`src/rtl/fifo_sync_ram_pkg.sv`:
```
// Shared definitions for the synchronous RAM-based FIFO.
//   FIFO_STD / FIFO_FWFT : values of the FWFT mode parameter
//   get_depth()          : number of words addressed by an address width
//   clog2()              : ceiling log2, for callers sizing counters
package fifo_sync_ram_pkg;

    localparam int FIFO_STD  = 0;
    localparam int FIFO_FWFT = 1;

    function automatic int get_depth(input int addrwidth);
        return 1 << addrwidth;
    endfunction

    function automatic int clog2(input int value);
        int result;
        int v;
        result = 0;
        v      = value - 1;
        while (v > 0) begin
            result = result + 1;
            v      = v >> 1;
        end
        return result;
    endfunction

endpackage

```
`src/rtl/fifo_sync_ram_ram_sdp.sv`:
```
// Simple-dual-port RAM with one write port and one registered read port.
//   clk_i    : clock
//   rst_i    : synchronous active-high reset, clears only the read register
//   we_i     : write enable, stores di_i at waddr_i
//   waddr_i  : write address
//   di_i     : write data
//   re_i     : read enable, loads do_o from raddr_i on the next edge
//   raddr_i  : read address
//   do_o     : registered read data, holds its value while re_i is low
module fifo_sync_ram_ram_sdp
    import fifo_sync_ram_pkg::*;
#(
    parameter int DATAWIDTH = 8,
    parameter int ADDRWIDTH = 4
) (
    input  logic                 clk_i,
    input  logic                 rst_i,
    input  logic                 we_i,
    input  logic [ADDRWIDTH-1:0] waddr_i,
    input  logic [DATAWIDTH-1:0] di_i,
    input  logic                 re_i,
    input  logic [ADDRWIDTH-1:0] raddr_i,
    output logic [DATAWIDTH-1:0] do_o
);

    localparam int DEPTH = get_depth(ADDRWIDTH);

    logic [DATAWIDTH-1:0] mem_q [DEPTH];
    logic [DATAWIDTH-1:0] do_q;

    // Array kept reset-free so it maps onto block RAM.
    always_ff @(posedge clk_i) begin
        if (we_i) begin
            mem_q[waddr_i] <= di_i;
        end
    end

    always_ff @(posedge clk_i) begin
        if (rst_i) begin
            do_q <= '0;
        end else if (re_i) begin
            do_q <= mem_q[raddr_i];
        end
    end

    assign do_o = do_q;

endmodule

```
`src/rtl/fifo_sync_ram.sv`:
```
// Synchronous single-clock FIFO on a simple-dual-port RAM, depth 2**ADDRWIDTH.
// Standard mode returns data one cycle after an accepted read; FWFT mode
// presents the head word on do_o with valid_o and rd_en_i acknowledges it.
//   clk_i, rst_i          : clock, synchronous active-high reset
//   wr_en_i, di_i         : write request and data
//   rd_en_i               : read request (std) / acknowledge (FWFT)
//   do_o, valid_o         : registered read data and its qualifier
//   full_o, empty_o       : count == DEPTH / count == 0
//   almost_full_o         : count >= AFULL_THRESH
//   almost_empty_o        : count <= AEMPTY_THRESH
//   count_o               : words held, including the FWFT output stage
//   overflow_o            : pulse, write dropped because full
//   underflow_o           : pulse, read request refused
module fifo_sync_ram
    import fifo_sync_ram_pkg::*;
#(
    parameter int DATAWIDTH     = 8,
    parameter int ADDRWIDTH     = 4,
    parameter int FWFT          = FIFO_STD,
    parameter int AFULL_THRESH  = get_depth(ADDRWIDTH) - 2,
    parameter int AEMPTY_THRESH = 2
) (
    input  logic                 clk_i,
    input  logic                 rst_i,
    input  logic                 wr_en_i,
    input  logic [DATAWIDTH-1:0] di_i,
    input  logic                 rd_en_i,
    output logic [DATAWIDTH-1:0] do_o,
    output logic                 valid_o,
    output logic                 full_o,
    output logic                 empty_o,
    output logic                 almost_full_o,
    output logic                 almost_empty_o,
    output logic [ADDRWIDTH:0]   count_o,
    output logic                 overflow_o,
    output logic                 underflow_o
);

    localparam int               DEPTH    = get_depth(ADDRWIDTH);
    localparam logic [ADDRWIDTH:0] DEPTH_C  = (ADDRWIDTH+1)'(DEPTH);
    localparam logic [ADDRWIDTH:0] AFULL_C  = (ADDRWIDTH+1)'(AFULL_THRESH);
    localparam logic [ADDRWIDTH:0] AEMPTY_C = (ADDRWIDTH+1)'(AEMPTY_THRESH);
    localparam bit               IS_FWFT  = (FWFT == FIFO_FWFT);

    logic [ADDRWIDTH-1:0] wptr_q;
    logic [ADDRWIDTH-1:0] rptr_q;
    logic [ADDRWIDTH:0]   count_q;
    logic [ADDRWIDTH:0]   count_d;
    logic [ADDRWIDTH:0]   ram_cnt;
    logic                 valid_q;
    logic                 valid_d;
    logic                 ovf_q;
    logic                 unf_q;
    logic                 wr_acc;
    logic                 rd_acc;
    logic                 rd_refused;
    logic                 ram_re;

    assign full_o         = (count_q == DEPTH_C);
    assign empty_o        = (count_q == '0);
    assign almost_full_o  = (count_q >= AFULL_C);
    assign almost_empty_o = (count_q <= AEMPTY_C);

    always_comb begin
        wr_acc     = wr_en_i && !full_o;
        ram_cnt    = count_q;
        rd_acc     = 1'b0;
        rd_refused = 1'b0;
        ram_re     = 1'b0;
        valid_d    = 1'b0;
        if (IS_FWFT) begin
            // The RAM's read register doubles as the output stage, so the
            // words still in the array are count minus the one being shown.
            ram_cnt    = count_q - (ADDRWIDTH+1)'(valid_q);
            rd_acc     = rd_en_i && valid_q;
            rd_refused = rd_en_i && !valid_q;
            ram_re     = (ram_cnt != '0) && (!valid_q || rd_en_i);
            valid_d    = ram_re || (valid_q && !rd_en_i);
        end else begin
            rd_acc     = rd_en_i && !empty_o;
            rd_refused = rd_en_i && empty_o;
            ram_re     = rd_acc;
            valid_d    = rd_acc;
        end

        count_d = count_q;
        if (wr_acc && !rd_acc) begin
            count_d = count_q + 1'b1;
        end else if (!wr_acc && rd_acc) begin
            count_d = count_q - 1'b1;
        end
    end

    always_ff @(posedge clk_i) begin
        if (rst_i) begin
            wptr_q  <= '0;
            rptr_q  <= '0;
            count_q <= '0;
            valid_q <= 1'b0;
            ovf_q   <= 1'b0;
            unf_q   <= 1'b0;
        end else begin
            if (wr_acc) begin
                wptr_q <= wptr_q + 1'b1;
            end
            if (ram_re) begin
                rptr_q <= rptr_q + 1'b1;
            end
            count_q <= count_d;
            valid_q <= valid_d;
            ovf_q   <= wr_en_i && full_o;
            unf_q   <= rd_refused;
        end
    end

    fifo_sync_ram_ram_sdp #(
        .DATAWIDTH (DATAWIDTH),
        .ADDRWIDTH (ADDRWIDTH)
    ) u_ram (
        .clk_i   (clk_i),
        .rst_i   (rst_i),
        .we_i    (wr_acc && !rst_i),
        .waddr_i (wptr_q),
        .di_i    (di_i),
        .re_i    (ram_re && !rst_i),
        .raddr_i (rptr_q),
        .do_o    (do_o)
    );

    assign valid_o     = valid_q;
    assign count_o     = count_q;
    assign overflow_o  = ovf_q;
    assign underflow_o = unf_q;

endmodule

```
`config.mk`:
```
export PLATFORM = ihp-sg13g2
export DESIGN_NAME = fifo_sync_ram
export DESIGN_NICKNAME = d
export VERILOG_FILES = /design/src/rtl/fifo_sync_ram_pkg.sv /design/src/rtl/fifo_sync_ram_ram_sdp.sv /design/src/rtl/fifo_sync_ram.sv
export SDC_FILE = /design/constraint.sdc
export NUM_CORES = 1
export LEC_CHECK = 0
export BUFFER_PORTS_ARGS = -buffer_cell sg13g2_buf_1
export CAP_MARGIN = 20
export CORE_MARGIN = 20
export CORE_UTILIZATION = 60
export DETAILED_ROUTE_END_ITERATION = 7
export GPL_TIMING_DRIVEN = 0
export HOLD_SLACK_MARGIN = 0.08
export PLACE_DENSITY = 0.77
export SLEW_MARGIN = 20
export SYNTH_ARGS = -nofsm -noshare
export SYNTH_HDL_FRONTEND = slang
export SYNTH_SLANG_ARGS = --single-unit
```
`constraint.sdc`:
```
create_clock -name clk_i -period 3.01 [get_ports clk_i]
set_input_delay 0 -clock clk_i [delete_from_list [all_inputs] [get_ports clk_i]]
set_output_delay 0 -clock clk_i [all_outputs]
set_load 0.01 [all_outputs]
```
==> results of run 1 <==
## worst min-delay path, stage by stage
cell           delay [ps]
dlygate4sd3_1         360
buf_2                 110
mux2_1                120
## report_power, final
group          internal [uW]  switching (uW)  total (uW)
clock                   1580             708        2290
sequential              3010            66.3        3080
combinational            499             364         864
## timing repair
action / CTS / global route
hold buffers: 12 / 0
setup endpoints to repair: 0 / 0
hold endpoints to repair: 76 / 0
gates resized for setup: 0 / 0
## synth_stat cells, drive strengths merged
library cell	n	area, um2
nor3	4	43.55
mux4	40	1524
and3	1	12.70
and2	2	18.14
nand2	27	199.6
nand4	2	21.77
a21oi	15	141.5
a21o	3	38.10
nor2b	2	18.14
nand3	9	81.65
xnor2	5	72.58
xor2	3	43.55
inv	6	34.47
nand3b	1	12.70
or4	1	14.52
o21ai	4	36.29
tiehi	1	7.258
buf	57	763.9
mux2	129	2342
nor4	5	65.32
nor2	22	159.7
a221oi	2	29.03
nand2b	5	50.80
dfrbpq	152	7446
## per-stage QoR
stage	area, um2	util	cells	power [uW]
CTS	16340	0.7693	762	6244
floorplan	14270	-	649	3743
global placement	14430	0.6797	671	3900
global route	16340	0.7693	762	6411
finish	16340	0.7693	762	6234
detailed placement	14590	0.6872	693	3945
## cell type report
| class | count | share of cell area |
|---|---|---|
| Inverter | 6 | 0.002110 |
| Tie cell | 152 | 0.06753 |
| Timing Repair Buffer | 56 | 0.03154 |
| Clock inverter | 8 | 0.002665 |
| Sequential cell | 152 | 0.4558 |
| Clock buffer | 49 | 0.09207 |
| Buffer | 57 | 0.04676 |
| Multi-Input combinational cell | 282 | 0.3015 |
## sequential cells by signal, summed over array words and instances (netlist names)
register and flops:
u_ram.mem_q 128, u_ram.do_o 8, count_o 5, rptr_q 4, wptr_q 4, overflow_o 1, underflow_o 1, valid_o 1
## final timing paths
kind	start	endpoint	slack, ps	cells after the start
setup reg to reg	rptr_q[1]	u_ram.do_o[4]	1170	7
setup / recovery	rptr_q[1]	u_ram.do_o[4]	1170	7
hold / removal	di_i[2]	u_ram.mem_q[1][2]	250	3
hold reg to reg	u_ram.do_o[6]	u_ram.do_o[6]	290	2
## layer usage
metal / share of wire / vias up / global-route usage
Metal5: 0.000082 / - / 0
Metal4: 0.028 / 2 / 0.0001257
Metal3: 0.43 / 96 / 0.1423
Metal1: - / 2324 / -
Metal2: 0.55 / 2143 / 0.2481
## logic make-up (layout without fill, tap and decap cells)
logic type / after synthesis / in the layout / synth area share
multiplexers: 169 / 169 / 0.2934
flip-flops: 152 / 152 / 0.5651
AND/OR/NAND/NOR: 81 / 81 / 0.05301
buffers and inverters: 63 / 176 / 0.06058
AO/OA/AOI/OAI: 24 / 24 / 0.01859
XOR/XNOR: 8 / 8 / 0.008812
other: 1 / 152 / 0.0005507
==> flow_summary_export.csv, run 1 <==
group,metric,value,unit
timing,finalMaxSlewViolations,0,
logic_synthesis,syn_inst,498,
timing,worst_slack,1166,ps
drt,dr_total_vias,4565,
worst_hold_path,holdCritPathClass,"in -> reg",
floorplanning,initial_utilization,0.6206,
cells_and_area,nets,768,
critical_path,crit_buf_inv,3,
status,status,"finished with violations",
global_routing,grtUsageTotal,0.09462,
clock_tree,h-tree-depth,5,
drt,wl_per_cell,31.90,um
cells_and_area,multi_input_area,4926,um2
critical_path,cpPeakStageDelay,430,ps
timing,hold_slack,247.2,ps
timing,relSlewSlack,0.7887,
global_routing,grt_pass1_vias,4803,
drt,drt_iter0_drc,366,
critical_path,slowest_stage,"buf_1",
floorplanning,taps,0,
drt,drc,0,
cells_and_area,n_antenna_cell,0,
logic_synthesis,yosysUniqueCellTypes,35,
logic_synthesis,ys_seq_area_frac,0.5651,
cells_and_area,layout_common_cells,"152 x dfrbpq_1, 152 x tiehi, 128 x mux2_1, 61 x buf_1, 43 x buf_8",
global_routing,gr-total-overflow,0,
power_and_ir_drop,p_leak,0.4406,uW
clock_tree,root_buffer,"buf_8",
floorplanning,ios,32,
timing,drv_fanout,1,
placed_design,dp_worst_setup_slack,1166,ps
power_and_ir_drop,p_per_area,381.6,nW/um2
logic_synthesis,synth_area,13180,um2
clock_tree,cts_setup_buffers,0,
critical_path,cp.required,3250,ps
logic_synthesis,synth_area_per_cell,26.46,um2
timing,max_slew.worst_pin.slew,529.9,ps
floorplanning,dieArea,35420,um2
timing,skew,7.211,ps
drt,drt_pre_antenna_iters,4,
clock_tree,clk_latency,380,ps
clock_tree,cts_tree,"done",
global_routing,grt_pass1_wl,36.90,mm
timing,fin_crit,1844,ps
drt,wl_metal2,13.29,mm
cells_and_area,drive_gt1_frac,0.1260,
cells_and_area,fillers,774,
clock_tree,path_clk_slew,30,ps
timing,rsz0062_at_grt,"no",
critical_path,crit_type,"reg -> reg",
floorplanning,die_h,188.2,um
critical_path,crit_chain,"buf_2 -> buf_4 -> buf_1 -> mux4_1 -> mux4_1 -> nand2_1 -> a21oi_1",
clock_tree,cts_buffer_depth,3,
drt,dr_wl_metal3,10.35,mm
global_routing,grt_max_degree,17,
global_routing,antenna_found_initial,0,
floorplanning,core_area,21240,um2
critical_path,cp_max_fo,8,
run,maxCapViolations,0,
timing,finalCritPeriodShare,0.6127,
floorplanning,rows,38,
power_and_ir_drop,vdd_drop_max,0.002945,V
cells_and_area,ff_latch_area,7446,um2
timing,hold_violations,0,
critical_path,crit_top_cell,"mux4_1",
logic_synthesis,synth_seq_cells,152,
drt,wl_metal4,671,um
status,violations,"fanout limit",
cells_and_area,area_growth_syn_to_layout,23.97,%
clock_tree,cts_buffers,49,
timing,max_clock_freq,542.2,MHz
drt,wirelength,24.31,mm
critical_path,end_kind,"flip-flop",
placed_design,gp_congestion,0.5279,
critical_path,critical_path.top_delay_family,"buffers and inverters",
clock_tree,cts_sinks,152,
placed_design,dp.final_hpwl,16.57,mm
drt,post_drt_via_cell_ratio,5.991,
critical_path,critPathArrivalTime,2090,ps
logic_synthesis,yosys_warnings,1,
floorplanning,die_width,188.2,um
critical_path,critPathLaunchType,"flip-flop",
placed_design,io_buffers,22,
drt,ant_nets,0,
timing,finalSetupViolations,0,
timing,finalSetupTns,0,ps
Power figures use the tool's default switching activity.
==> run 2, diff against run 1 <==
- CORE_UTILIZATION: 60 -> 55
- PLACE_DENSITY: 0.77 -> 0.74
- clock period: 3.01 -> 1.6 ns (I/O delays scaled with it)
==> run 2 against run 1 <==
Effect of this change: the run still ends with fanout limit unresolved; largest cell class unchanged; count of clock-buffer cells in the layout stayed put; worst hold slack worse by 1.4 ps; critical endpoint unchanged; flip-flop and latch count stayed put; largest power group unchanged; highest routed layer is now Metal4; via count is 1.4% lower; clock power is 87% higher.
==> flow_summary_export.csv, run 2 (synthesized netlist as in run 1, its figures left out) <==
group,metric,value,unit
status,status,"finished with violations",
status,violations,"fanout limit",
power_and_ir_drop,vdd_drop_max,0.006512,V
critical_path,cp.required,1840,ps
critical_path,cp_max_fo,8,
clock_tree,path_clk_slew,30,ps
drt,drc,0,
clock_tree,h-tree-depth,5,
drt,drt_pre_antenna_iters,4,
floorplanning,die_width,194.8,um
floorplanning,core_area,23370,um2
global_routing,gr-usage-metal3,0.1360,
cells_and_area,nets,768,
cells_and_area,n_antenna_cell,0,
placed_design,dp_worst_setup_slack,-206.9,ps
cells_and_area,largest_reg_flops,128,
placed_design,io_buffers,22,
cells_and_area,layout_common_cells,"152 x dfrbpq_1, 152 x tiehi, 128 x mux2_1, 54 x buf_1, 43 x buf_8",
critical_path,critPathLaunchType,"flip-flop",
power_and_ir_drop,sw_frac_of_total,0.1810,
timing,worst_slack,91.24,ps
power_and_ir_drop,p_per_area,715.2,nW/um2
global_routing,grt_pass1_vias,4846,
drt,drt_iter0_drc,234,
drt,wirelength,24.29,mm
clock_tree,clk_latency,370,ps
critical_path,slowest_stage,"mux4_1",
timing,finalSetupViolations,0,
timing,finalMaxSlewViolations,0,
clock_tree,cts_buffers,49,
cells_and_area,top_register,"u_ram.mem_q",
floorplanning,taps,0,
power_and_ir_drop,sequentialPowerShare,0.495,
floorplanning,initial_utilization,0.5639,
global_routing,busiest_layer,"Metal2",
global_routing,grt_use_metal2,0.2227,
cells_and_area,final_util,0.7003,
power_and_ir_drop,comb_power_share,0.138,
floorplanning,ios,32,
timing,rsz0062_at_grt,"no",
clock_tree,cts_buffer_depth,3,
worst_hold_path,holdCritPathClass,"in -> reg",
power_and_ir_drop,p_int,9586,uW
global_routing,grt_pass1_wl,36.81,mm
global_routing,grt_max_degree,17,
drt,post_drt_via_cell_ratio,5.907,
power_and_ir_drop,p_leak,0.5644,uW
critical_path,crit_type,"reg -> reg",
global_routing,grtUsageTotal,0.08723,
timing,max_slew.worst_pin.slew,430.9,ps
cells_and_area,area_growth_syn_to_layout,24.19,%
global_routing,use_metal4,0,
critical_path,cpPeakStageDelay,280,ps
clock_tree,cts_tree,"done",
drt,dr_total_vias,4501,
floorplanning,rows,40,
cells_and_area,finalInstanceArea,16370,um2
timing,finalCritPeriodShare,0.9430,
timing,relSlewSlack,0.8281,
critical_path,crit_chain,"buf_2 -> buf_4 -> buf_4 -> mux4_1 -> mux4_1 -> nand2_1 -> a21oi_1",
cells_and_area,fillers,977,
timing,max_clock_freq,662.8,MHz
cells_and_area,drive_gt1_frac,0.1352,
clock_tree,cts_setup_buffers,0,
power_and_ir_drop,clock_power_share,0.367,
critical_path,critPathArrivalTime,1750,ps
global_routing,antenna_found_initial,0,
clock_tree,root_buffer,"buf_8",
timing,hold_violations,0,
timing,drv_fanout,1,
run,maxCapViolations,0,
timing,skew,5.604,ps
floorplanning,dieArea,37940,um2
drt,wl_per_cell,31.88,um
global_routing,gr-total-overflow,0,
drt,ant_nets,0,
timing,fin_crit,1509,ps
power_and_ir_drop,p_switching,2119,uW
power_and_ir_drop,total_power,11710,uW
placed_design,gp_congestion,0.5076,
clock_tree,cts_sinks,152,
critical_path,end_kind,"flip-flop",
floorplanning,die_h,194.8,um
placed_design,dp.final_hpwl,16.71,mm
placed_design,placed_area,14590,um2
==> run 2: cell types whose count changed in the layout (fill, tap and decap cells not counted) <==
cell | before | now
buf_1 | 61 | 54
buf_2 | 17 | 21
buf_4 | 11 | 14
==> run 2: path summary, 6_finish.rpt <==
kind,startpoint,slack (ps),cells past startpoint,to
hold / removal,di_i[6],250,3,u_ram.mem_q[8][6]
setup / recovery,rptr_q[1],90,7,u_ram.do_o[4]
setup reg to reg,rptr_q[1],90,7,u_ram.do_o[4]
hold reg to reg,u_ram.do_o[0],290,2,u_ram.do_o[0]
==> run 2: repair_timing <==
item,4_1_cts,5_1_grt
resized for setup,7,3
endpoints found under the setup margin,14,3
cloned,0,0
endpoints found under the hold margin,75,0
hold buffers,12,0
==> run 2: critical path, delay by kind of cell (launching register included) <==
| family | cells | cell delay (ps) |
|---|---|---|
| AOI/OAI and AO/OA | 1 | 60 |
| muxes | 2 | 510 |
| buffers and inverters | 3 | 570 |
| and+or+nand+nor | 1 | 60 |
| DFF | 1 | 180 |
==> run 2: cell type report <==
class	count	area [um2]	share of cell area
tie cells	152	1103	0.06741
clock inverters	8	43.55	0.002661
repair buffers	56	544.3	0.03326
flip-flops and latches	152	7446	0.4550
plain buffers	57	763.9	0.04667
clock buffers	49	1504	0.09191
inverters	6	34.47	0.002106
multi-input cells	282	4926	0.3010
==> run 2: metrics by stage <==
stage	setup TNS (ps)	instances	hold slack, ps
after floorplan	0	649	126.6
after global placement	0	671	142.1
after detailed placement	-1273	693	122.7
after CTS	0	762	228.6
after global routing	0	762	221.9
final	0	762	245.8
==> run 2: metal layers <==
layer	routed length, um	vias up
Metal1	-	2323
Metal2	13380	2103
Metal3	10510	75
Metal4	402	0
Metal5	0	-
==> run 2: power groups by stage <==
stage	combinational, uW	clock [uW]	sequential [uW]
2_1_floorplan	1220	0	5820
3_3_place_gp	1520	0	5820
3_5_place_dp	1580	0	5840
4_1_cts	1610	4320	5800
5_1_grt	1730	4500	5820
6_report	1620	4290	5790
